## config.mk

```make
export PLATFORM = asap7
export DESIGN_NAME = aes_spi_sequencer_flat
export DESIGN_NICKNAME = d
export VERILOG_FILES = /design/src/rtl/aes_spi_sequencer_if.sv /design/src/rtl/aes_spi_sequencer.sv /design/src/flat_wrapper.sv
export SDC_FILE = /design/constraint.sdc
export NUM_CORES = 1
export LEC_CHECK = 0
export ABC_AREA = 1
export BUFFER_PORTS_ARGS = -buffer_cell BUFx2_ASAP7_75t_R
export CORE_ASPECT_RATIO = 0.6
export CORE_MARGIN = 1
export CORE_UTILIZATION = 49
export CORNER = TC
export CTS_BUF_LIST = BUFx4_ASAP7_75t_R BUFx8_ASAP7_75t_R
export DETAILED_ROUTE_END_ITERATION = 10
export GPL_TIMING_DRIVEN = 1
export PLACE_DENSITY = 0.8
export SLEW_MARGIN = 20
export SYNTH_ARGS = -nofsm -noshare
export SYNTH_HDL_FRONTEND = slang
export SYNTH_SLANG_ARGS = --single-unit
```

## constraint.sdc

```tcl
# times in ps, capacitances in fF
create_clock -name clk -period 280 [get_ports clk]
set_clock_uncertainty 20 [all_clocks]
set_input_delay 28 -clock clk [delete_from_list [all_inputs] [get_ports clk]]
set_output_delay 28 -clock clk [all_outputs]
set_load 2 [all_outputs]
```

## src/rtl/aes_spi_sequencer_if.sv

```systemverilog
`default_nettype none
// ============================================================================
// Module  : aes_spi_sequencer_if
// Brief   : SPI-frame and AES-core signal bundle for the AES/SPI sequencer.
// Revision: 1.0 - initial release
// ============================================================================
interface aes_spi_sequencer_if #(
    parameter int Nk = 4
);
    logic             spi_ready;
    logic             spi_cs;
    logic [127:0]     spi_message;
    logic [Nk*32-1:0] spi_key;
    logic [127:0]     spi_processed;
    logic [127:0]     core_data;
    logic [Nk*32-1:0] core_key;
    logic             core_start;
    logic             core_done;
    logic [127:0]     core_result;
    logic             busy;
    logic             result_valid;
    logic             overrun;
    logic             timeout_err;

    // Sequencer side
    modport master (
        input  spi_ready, spi_cs, spi_message, spi_key, core_done, core_result,
        output spi_processed, core_data, core_key, core_start,
               busy, result_valid, overrun, timeout_err
    );

    // SPI block / AES core side
    modport slave (
        output spi_ready, spi_cs, spi_message, spi_key, core_done, core_result,
        input  spi_processed, core_data, core_key, core_start,
               busy, result_valid, overrun, timeout_err
    );
endinterface
`default_nettype wire

```

## src/rtl/aes_spi_sequencer.sv

```systemverilog
`default_nettype none
// ============================================================================
// Module  : aes_spi_sequencer
// Brief   : Latches SPI frames into the AES core, starts it, waits under a
//           watchdog and writes the ciphertext back when SPI is idle.
// Revision: 1.0 - initial release
// ============================================================================
module aes_spi_sequencer #(
    parameter int Nk      = 4,
    parameter int TIMEOUT = 64
) (
    input  wire                  clk,
    input  wire                  rst,
    aes_spi_sequencer_if.master  bus
);
    localparam int                c_WD_W    = $clog2(TIMEOUT + 1);
    localparam logic [c_WD_W-1:0] c_WD_LAST = c_WD_W'(TIMEOUT - 1);
    localparam logic [c_WD_W-1:0] c_WD_ONE  = c_WD_W'(1);

    typedef enum logic [2:0] {
        S_IDLE    = 3'd0,
        S_CAPTURE = 3'd1,
        S_START   = 3'd2,
        S_BUSY    = 3'd3,
        S_WAIT_CS = 3'd4,
        S_WRITE   = 3'd5
    } state_t;

    state_t             r_state;
    logic               r_ready_q;
    logic [c_WD_W-1:0]  r_wd;
    logic [127:0]       r_res;
    logic [127:0]       r_spi_processed;
    logic [127:0]       r_core_data;
    logic [Nk*32-1:0]   r_core_key;
    logic               r_result_valid;
    logic               r_overrun;
    logic               r_timeout_err;
    logic               w_frame_evt;

    assign w_frame_evt = bus.spi_ready & ~r_ready_q;

    always_ff @(posedge clk) begin
        if (rst) begin
            r_state         <= S_IDLE;
            r_ready_q       <= 1'b0;
            r_wd            <= '0;
            r_res           <= '0;
            r_spi_processed <= '0;
            r_core_data     <= '0;
            r_core_key      <= '0;
            r_result_valid  <= 1'b0;
            r_overrun       <= 1'b0;
            r_timeout_err   <= 1'b0;
        end else begin
            r_ready_q <= bus.spi_ready;
            // A frame arriving mid-operation is dropped; only the flag records it
            if (w_frame_evt && r_state != S_IDLE)
                r_overrun <= 1'b1;

            case (r_state)
                S_IDLE: begin
                    if (w_frame_evt) begin
                        r_core_data    <= bus.spi_message;
                        r_core_key     <= bus.spi_key;
                        r_result_valid <= 1'b0;
                        r_overrun      <= 1'b0;
                        r_timeout_err  <= 1'b0;
                        r_state        <= S_CAPTURE;
                    end
                end
                S_CAPTURE: r_state <= S_START;
                S_START: begin
                    r_wd    <= '0;
                    r_state <= S_BUSY;
                end
                S_BUSY: begin
                    r_wd <= r_wd + c_WD_ONE;
                    if (bus.core_done) begin
                        r_res   <= bus.core_result;
                        r_state <= bus.spi_cs ? S_WAIT_CS : S_WRITE;
                    end else if (r_wd == c_WD_LAST) begin
                        r_timeout_err <= 1'b1;
                        r_state       <= S_IDLE;
                    end
                end
                S_WAIT_CS: begin
                    if (!bus.spi_cs)
                        r_state <= S_WRITE;
                end
                S_WRITE: begin
                    r_spi_processed <= r_res;
                    r_result_valid  <= 1'b1;
                    r_state         <= S_IDLE;
                end
                default: r_state <= S_IDLE;
            endcase
        end
    end

    assign bus.core_start    = (r_state == S_START);
    assign bus.busy          = (r_state != S_IDLE);
    assign bus.spi_processed = r_spi_processed;
    assign bus.core_data     = r_core_data;
    assign bus.core_key      = r_core_key;
    assign bus.result_valid  = r_result_valid;
    assign bus.overrun       = r_overrun;
    assign bus.timeout_err   = r_timeout_err;
endmodule
`default_nettype wire

```

## src/flat_wrapper.sv

```systemverilog
// flat-port wrapper written by rule: the top's interface ports become plain ports
module aes_spi_sequencer_flat 
#(
    parameter int Nk      = 4,
    parameter int TIMEOUT = 64
)
  (clk, rst, bus_spi_ready, bus_spi_cs, bus_spi_message, bus_spi_key, bus_core_done, bus_core_result, bus_spi_processed, bus_core_data, bus_core_key, bus_core_start, bus_busy, bus_result_valid, bus_overrun, bus_timeout_err);
  aes_spi_sequencer_if #(.Nk(Nk)) bus_i ();
  input  wire clk;
  input  wire rst;
  input wire logic [$bits(bus_i.spi_ready)-1:0] bus_spi_ready;
  input wire logic [$bits(bus_i.spi_cs)-1:0] bus_spi_cs;
  input wire logic [$bits(bus_i.spi_message)-1:0] bus_spi_message;
  input wire logic [$bits(bus_i.spi_key)-1:0] bus_spi_key;
  input wire logic [$bits(bus_i.core_done)-1:0] bus_core_done;
  input wire logic [$bits(bus_i.core_result)-1:0] bus_core_result;
  output wire logic [$bits(bus_i.spi_processed)-1:0] bus_spi_processed;
  output wire logic [$bits(bus_i.core_data)-1:0] bus_core_data;
  output wire logic [$bits(bus_i.core_key)-1:0] bus_core_key;
  output wire logic [$bits(bus_i.core_start)-1:0] bus_core_start;
  output wire logic [$bits(bus_i.busy)-1:0] bus_busy;
  output wire logic [$bits(bus_i.result_valid)-1:0] bus_result_valid;
  output wire logic [$bits(bus_i.overrun)-1:0] bus_overrun;
  output wire logic [$bits(bus_i.timeout_err)-1:0] bus_timeout_err;
  assign bus_i.spi_ready = bus_spi_ready;
  assign bus_i.spi_cs = bus_spi_cs;
  assign bus_i.spi_message = bus_spi_message;
  assign bus_i.spi_key = bus_spi_key;
  assign bus_i.core_done = bus_core_done;
  assign bus_i.core_result = bus_core_result;
  assign bus_spi_processed = bus_i.spi_processed;
  assign bus_core_data = bus_i.core_data;
  assign bus_core_key = bus_i.core_key;
  assign bus_core_start = bus_i.core_start;
  assign bus_busy = bus_i.busy;
  assign bus_result_valid = bus_i.result_valid;
  assign bus_overrun = bus_i.overrun;
  assign bus_timeout_err = bus_i.timeout_err;
  aes_spi_sequencer #(.Nk(Nk), .TIMEOUT(TIMEOUT)) u_core (.clk(clk), .rst(rst), .bus(bus_i));
endmodule
```

==> qor.txt, run 1 <==
status: complete, but fails checks
failing checks: negative hold slack, negative setup slack
Worst EP arrival: 367 ps
vias: 36.0k
WL final: 14700 um
Die W: 35.2 um
number of DRC markers in iteration 0: 672
ys flop type: DFFHQNx1
CP startpoint kind: register
unrepaired setup endpoints after global routing: yes
Least-Margin Pin Slew: 197 ps
FP Rows: 73
Yosys reg bits: 526
first drt pass iteration count: 4
Fmax: 3240 MHz
pre-CTS setup slack: -8.54 ps
io pins: 778
root buf cell: BUFx8
Synthesis Warnings: 1
die footprint: 772 um2
Leak: 512 nW
syn_area_per_cell: 0.133 um2
required arrival time at the worst endpoint: 338 ps
Synth cell types: 26
class of the worst hold path: in2reg
register area share after synthesis: 47.3%
async set-reset flop share out of synthesis: 0%
crit path capture type: register
CTS buffer count: 56
maximum single-stage delay on the critical path: 57 ps
Worst-Skew Late Latency: 93 ps
vias in the first global route: 28.8k
clock transition at the registers of the reported paths: 21 ps
most frequent cells in the layout: 2331 x BUFx2, 654 x INVx1, 525 x DFFHQNx1, 519 x AOI21x1, 387 x OAI21x1
clock net sink count: 526
fin crit share: 110%
CP cell instances: BUFx3 -> BUFx6f -> NOR2x2 -> NAND2x2 -> NOR2x2 -> INVx8 -> BUFx12f -> BUFx12f -> BUFx6f -> AOI21x1
Mapped Area: 324 um2
P&R area growth vs syn: 63.9%
dpl cells: 3368
Max-Cap Viols: 0
Die H: 21.9 um
Slew Limit Fails: 0
Final min period: 309 ps
Hold WS: -27.6 ps
final worst slack: -29.0 ps
maximum VDD drop: 5.10 mV
initial core utilization: 49.6%
PortBufs: 777
Post-DRT Antenna Nets: 0
CTS tree: done
commonest non-fill, non-tap cell in the layout: BUFx2
vias per cell: 7.06
gr ovfl total: 0
Pwr Total: 6.69 mW
CP Class: reg2reg
CP max stage cell: DFFHQNx1
Hold Fails Final Rpt: 66
Routed wire per std cell: 2.89 um
ANT cells: 0
drt drc: 0
GP Congestion: 0.599
clock buffer depth: 3
Final Setup Violations: 375
Layout Cells excl Fill: 5097
first-pass GRT wire length: 15800 um
fraction of layout cells with a size suffix above 1: 54.2%
Slew HR: 38.5%
Max FO, Critical Path: 8
H-tree depth: 2
nets@finish: 5258
largest net degree at the start of global routing: 65
Pwr Density: 12600 nW/um2
Tot GR Track Use: 16.2%
core area: 654 um2
Post-Synthesis Cells: 2448
syn_nets: 2837
DPL Wire Length: 6560 um
sequential cells by signal, summed over array words and instances (netlist names):
register and cells:
u_core.bus.core_key 128, u_core.r_state 3, u_core.bus.spi_processed 128, u_core.r_wd 7, u_core.r_ready_q 1, u_core.r_res 128
u_core.bus.result_valid 1, u_core.bus.timeout_err 1, u_core.bus.core_data 128, u_core.bus.overrun 1
synthesized netlist by cell type (10+ instances only):
cell | number | area [um2]
BUFx6f | 17 | 2.48
AO21x1 | 132 | 11.5
AOI21x1 | 519 | 60.5
OAI21x1 | 387 | 45.1
NAND2x1 | 10 | 0.875
DFFHQNx1 | 526 | 153
BUFx3 | 37 | 3.24
NOR2x1 | 16 | 1.40
BUFx12f | 23 | 6.04
BUFx4f | 11 | 1.28
BUFx2 | 79 | 5.76
INVx1 | 657 | 28.7
area by class of cell:
class / count / area, um2
clock buffers: 92 / 14.9
flip-flops and latches: 526 / 153
well taps: 183 / 5.34
fillers: 1658 / 122
inverters: 661 / 29.3
repair inverters: 3 / 0.350
repair buffers: 2530 / 204
clock inverters: 11 / 0.773
multi-input cells: 1091 / 123
cell families (layout without fill, tap and decap cells):
| kind of cell | count (synthesis) | after routing | share of synthesized area, % |
|---|---|---|---|
| simple gates | 48 | 49 | 1.57 |
| compound gates | 1042 | 1042 | 36.3 |
| buf+inv | 832 | 3297 | 14.9 |
| flops | 526 | 526 | 47.3 |
per-layer routing:
| layer | part of all wire [%] | global-route usage, % | wire (um) |
|---|---|---|---|
| M7 | 0.14 | 0 | 21 |
| M6 | 0.034 | 0 | 5 |
| M5 | 11 | 7.94 | 1610 |
| M4 | 14 | 6.83 | 2010 |
| M3 | 50 | 34.4 | 7420 |
| M2 | 25 | 30.2 | 3660 |
repair_timing:
item | CTS | global route
setup buffers | 22 | 13
endpoints found under the setup margin | 218 | 430
hold buffers | 706 | 851
endpoints found under the hold margin | 405 | 403
gates cloned | 29 | 8
pin swaps | 2 | 75
gates resized for setup | 144 | 67
power breakdown:
part | internal [mW] | switching, mW
Sequential | 2.58 | 0.112
Combinational | 0.960 | 1.14
Clock | 1.02 | 0.875
Total | 4.56 | 2.12
critical path: cells and delay by family (launching register included):
kind	cells	cell delay, ps
compound gates	1	12
buf+inv	6	136
flops	1	57
simple gates	3	59
per-stage QoR:
stage	util [%]	cell area (um2)	TNS (ps)
floorplan	-	324	0
global placement	58.8	384	-168
detailed placement	58.8	384	-601
CTS	71.1	464	-2890
global route	81.3	532	-8006
finish	81.3	532	-4891
path summary, 6_finish.rpt:
kind,startpoint,end,slack (ps),cells past startpoint
worst min-delay path,bus_core_result[19],u_core.r_res[19],-28,5
worst min register to register,u_core.r_res[29],u_core.r_res[29],32,1
worst max register to register,u_core.r_state[1],u_core.r_res[42],-29,10
worst max-delay path,u_core.r_state[1],u_core.r_res[42],-29,10
No activity file was read; power rests on OpenSTA's default activity.
==> run 2: changes to the inputs <==
Settings changed: ABC_AREA 1 to default, CORE_UTILIZATION 49 to 48, MAX_ROUTING_LAYER from default to M5, SKIP_CTS_REPAIR_TIMING from default to 1.
==> run 2 against run 1 <==
  * The flow still finishes with violations (negative hold slack, negative setup slack)
  * Cell count is 26% lower
  * Largest cell class is now sequential cells
  * Highest routed layer is now M5
  * Maximum frequency is 2.2% lower
  * Worst setup slack worse by 6.9 ps
  * Cell area is 22% lower
  * Register-to-register slack worse by 7 ps
  * First-iteration DRC count is 3.3% higher
  * Via count is 27% lower
  * Flip-flop and latch count stayed put
  * Critical path type unchanged
  * Critical path depth is 3 lower
  * Critical endpoint is now u_core.r_res[83]
  * Total power is 22% lower
==> qor.txt, run 2 <==
io pins: 778
Slew Limit Fails: 0
vias: 26.3k
CTS tree: done
register share of total power: 47.8%
Routed wire per std cell: 2.50 um
Yosys reg bits: 526
Fmax: 3170 MHz
CP Class: reg2reg
Max-Cap Viols: 0
top cell type's share of synthesized area: 51.8%
vias per cell: 7.00
Post-synth top cells: 526 x DFFHQNx1, 514 x OA211x2, 393 x INVx1
commonest non-fill, non-tap cell in the layout: BUFx2
Worst EP arrival: 371 ps
PortBufs: 777
DR WL M4: 1340 um
syn_nets: 2562
CP startpoint kind: register
fin crit share: 113%
ys flop type: DFFHQNx1
Post-DRT Antenna Nets: 0
clock buffer depth: 3
Die H: 21.2 um
Hold Fails Final Rpt: 207
CP max stage cell: DFFHQNx1
WP buf/inv: 4
die footprint: 724 um2
nets@finish: 3939
P_int: 3.90 mW
Hold Path Depth: 3
Slew HR: 63.8%
unrepaired setup endpoints after global routing: yes
Least-Margin Pin Slew: 116 ps
hold path start: bus_spi_key[60]
GP Congestion: 0.679
Crit path max-delay family: buffers and inverters
number of DRC markers in iteration 0: 694
Die W: 34.1 um
required arrival time at the worst endpoint: 335 ps
syn_area_per_cell: 0.136 um2
logic gate share of total power: 19.9%
most frequent cell after synthesis: DFFHQNx1
H-tree depth: 2
fraction of layout cells with a size suffix above 1: 66.2%
Final min period: 316 ps
Synth area leader: DFFHQNx1
DPL Wire Length: 6280 um
most frequent cells in the layout: 1404 x BUFx2, 525 x DFFHQNx1, 514 x OA211x2, 392 x INVx1, 264 x NAND2x1
Min-Delay Endpoint: u_core.bus.core_key[60]
ANT cells: 0
final worst slack: -35.9 ps
core area: 605 um2
P_sw: 1.28 mW
Clock power frac: 32.3%
crit path from: u_core.r_state[1]
async set-reset flop share out of synthesis: 0%
Synthesis Warnings: 1
reg2reg start: u_core.r_state[1]
Synth cell types: 28
clock transition at the registers of the reported paths: 17 ps
Pwr Density: 12500 nW/um2
Mapped Area: 296 um2
WL final: 9380 um
R2R depth: 7
failing checks: negative hold slack, negative setup slack
maximum VDD drop: 8.15 mV
Worst-Skew Late Latency: 91 ps
gr ovfl total: 0
Leak: 423 nW
Max FO, Critical Path: 20
Worst R2R Setup Slack: -36 ps
FP Rows: 70
status: complete, but fails checks
Crit Reg-Reg Endpoint: u_core.r_res[83]
switching share of power: 24.7%
vias in the first global route: 20.9k
WL M3: 4430 um
first drt pass iteration count: 4
crit path capture type: register
CTS buffer count: 55
initial core utilization: 49.0%
clock net sink count: 526
CP cell instances: BUFx3 -> BUFx3 -> OR4x1 -> BUFx6f -> BUFx6f -> NAND2x1 -> OA211x2
Pwr Total: 5.18 mW
largest net degree at the start of global routing: 102
WL M2: 2900 um
Hold WS: -29.2 ps
drt drc: 0
register area share after synthesis: 51.8%
class of the worst hold path: in2reg
maximum single-stage delay on the critical path: 55 ps
first-pass GRT wire length: 11700 um
top post-synthesis cells by area: DFFHQNx1 52%, OA211x2 20%, NAND2x1 7.8%
root buf cell: BUFx8
P&R area growth vs syn: 40.4%
Post-Synthesis Cells: 2173
fillcell total: 2303
Tot GR Track Use: 16.7%
Final Setup Violations: 501
-- run 2: final cells by class --
| cell class | instances | area [um2] | area share [%] |
|---|---|---|---|
| clock buffer | 85 | 13.4 | 3.23 |
| sequential | 526 | 153 | 36.9 |
| clock inverter | 4 | 0.248 | 0.0596 |
| inverter | 395 | 17.4 | 4.19 |
| tap | 176 | 5.13 | 1.23 |
| multi-input combinational | 1078 | 110 | 26.5 |
| timing repair buffer | 1494 | 116 | 27.9 |
-- run 2: worst min-delay path: stages --
cell and delay, ps:
BUFx2 14, OR2x2 17, OA211x2 22
-- run 2: kinds of logic after synthesis --
| kind of cell | synth area share, % |
|---|---|
| flops | 51.8 |
| simple gates | 16.3 |
| xor+xnor | 0.108 |
| compound gates | 20.8 |
| buf+inv | 11.1 |
-- run 2: power by group through the flow --
stage          Combinational [mW]  Clock (mW)  Sequential, mW
4_1_cts                     0.816        1.66            2.48
5_1_grt                      1.07        1.74            2.48
3_5_place_dp                0.812           0            2.55
3_3_place_gp                0.804           0            2.55
2_1_floorplan               0.535           0            2.54
6_report                     1.03        1.68            2.48
-- run 2: worst max path at each step --
stage | end | slack [ps] | cells after the start
2_1_floorplan | u_core.bus.spi_processed[100] | 3 | 7
3_3_place_gp | u_core.bus.core_key[63] | -20 | 6
3_5_place_dp | u_core.bus.core_data[27] | -24 | 6
4_1_cts | bus_core_start | -51 | 5
5_1_grt | bus_core_start | -43 | 5
6_report | u_core.r_res[83] | -36 | 7
-- run 2: layer usage --
layer	part of all wire, %	vias up	track usage [%]
M1	-	9808	-
M2	31	13400	26.6
M3	47	2348	23.7
M4	14	711	6.78
M5	7.6	0	6.50
M6	0	0	-
M7	0	-	-
-- run 2: stage by stage --
step                setup TNS (ps)  setup slack (ps)  area, um2  std cells  util [%]
floorplan                        0              2.71        297       2173         -
global route                -11709             -43.0        416       3758      68.7
CTS                          -6100             -51.1        366       3111      60.4
finish                       -8507             -35.9        416       3758      68.7
global placement             -3574             -20.4        352       3022      58.2
detailed placement           -4053             -23.5        352       3022      58.2
==> run 3: changes to the inputs <==
Settings changed: CORE_ASPECT_RATIO 0.6 to default, PLACE_DENSITY 0.8 to default, PLACE_DENSITY_LB_ADDON from default to 0.3.
==> run 3 against run 2 <==
  * The flow finishes with violations (design-rule violations, negative hold slack, negative setup slack)
  * Critical path depth stayed put
  * Highest routed layer unchanged
  * Wire length is 6.5% lower
  * Worst setup slack worse by 0.89 ps
  * Critical endpoint is now u_core.bus.core_key[89]
==> qor.txt, run 3 (synthesis gave the netlist of run 2 again) <==
status: complete, but fails checks
failing checks: design-rule violations, negative hold slack, negative setup slack
maximum VDD drop: 5.23 mV
pre-CTS setup slack: -6.06 ps
R2R depth: 7
Pwr Density: 12800 nW/um2
Max FO, Critical Path: 38
Layout Cells excl Fill: 3760
crit path capture type: register
dpl cells: 3017
clock transition at the registers of the reported paths: 16 ps
CP max stage cell: DFFHQNx2
DPL Wire Length: 5920 um
Max-Cap Viols: 0
Hold Fails Final Rpt: 208
first-pass GRT wire length: 11400 um
DR WL M4: 1390 um
P&R area growth vs syn: 40.2%
WL final: 8780 um
fillcell total: 2458
most frequent cells in the layout: 1402 x BUFx2, 525 x DFFHQNx1, 514 x OA211x2, 392 x INVx1, 261 x NAND2x1
Least-Margin Pin Slew: 115 ps
initial core utilization: 48.6%
final worst slack: -36.8 ps
PortBufs: 777
drt drc: 2
unrepaired setup endpoints after global routing: yes
GP Congestion: 0.687
required arrival time at the worst endpoint: 344 ps
Final Setup Violations: 475
M3 GRT Util: 20.4%
CTS buffer count: 60
Post-DRT Antenna Nets: 0
WL M3: 3970 um
M2 Use GR: 25.1%
io pins: 778
Slew Limit Fails: 0
FP Rows: 91
Hold Path Depth: 3
sequential cell area: 153 um2
CTS tree: done
setup TNS: -8399 ps
first drt pass iteration count: 7
vias: 25.7k
Multi-input gate area: 110 um2
nets@finish: 3917
H-tree depth: 2
commonest non-fill, non-tap cell in the layout: BUFx2
end-of-flow core utilization: 68.2%
Pwr Total: 5.33 mW
Slew HR: 64.0%
Final min period: 317 ps
global routing's busiest layer: M2
core area: 609 um2
largest net degree at the start of global routing: 86
vias per cell: 6.84
Hold WS: -29.6 ps
fin crit share: 113%
maximum single-stage delay on the critical path: 71 ps
Fmax: 3160 MHz
CP cell instances: INVx8 -> BUFx4f -> OR4x1 -> BUFx6f -> BUFx10 -> OR2x2 -> OA211x2
Worst R2R Setup Slack: -37 ps
CP startpoint kind: register
Area after DPL: 352 um2
Worst-Skew Late Latency: 92 ps
ANT cells: 0
Routed wire per std cell: 2.33 um
Die W: 26.8 um
clock net sink count: 526
gr ovfl total: 0
Leak: 421 nW
root buf cell: BUFx8
M4 usage: 8.80%
die footprint: 721 um2
Die H: 26.8 um
class of the worst hold path: in2reg
number of DRC markers in iteration 0: 771
CP Class: reg2reg
fin area: 415 um2
fraction of layout cells with a size suffix above 1: 66.2%
Worst EP arrival: 381 ps
clock buffer depth: 3
WL M2: 2760 um
vias in the first global route: 20.8k
Tot GR Track Use: 16.1%
[run 3: changes by cell type in the layout (fill, tap and decap cells not counted), sizes merged]
cell and change:
INV +10, BUF -14
[run 3: final timing paths]
path / endpoint / start
setup / recovery: u_core.bus.core_key[89] / u_core.r_state[2]
hold / removal: u_core.bus.core_key[68] / bus_spi_key[68]
setup reg to reg: u_core.bus.core_key[89] / u_core.r_state[2]
hold reg to reg: u_core.bus.timeout_err / u_core.bus.timeout_err
[run 3: final cells by class]
| class | count | area share (%) |
|---|---|---|
| sequential | 526 | 36.9 |
| tap | 182 | 1.28 |
| clock buffer | 98 | 3.74 |
| inverter | 395 | 4.20 |
| multi-input combinational | 1078 | 26.6 |
| clock inverter | 14 | 0.225 |
| timing repair buffer | 1467 | 27.1 |
[run 3: critical path, delay by kind of cell, from the launching register on]
kind / cells / cell delay [ps]
AND/OR/NAND/NOR: 2 / 71
AO/OA/AOI/OAI: 1 / 36
buffers and inverters: 4 / 93
flip-flops: 1 / 71
[run 3: routing by layer]
metal | vias to the layer above | share of wire (%)
M1 | 9782 | -
M2 | 13200 | 31
M3 | 2202 | 45
M4 | 538 | 16
M5 | 0 | 7.4
M6 | 0 | 0
M7 | - | 0
[run 3: power by group]
| group | switching, mW | internal, mW |
|---|---|---|
| Clock | 0.797 | 1.06 |
| Sequential | 0.0477 | 2.43 |
| Combinational | 0.453 | 0.530 |
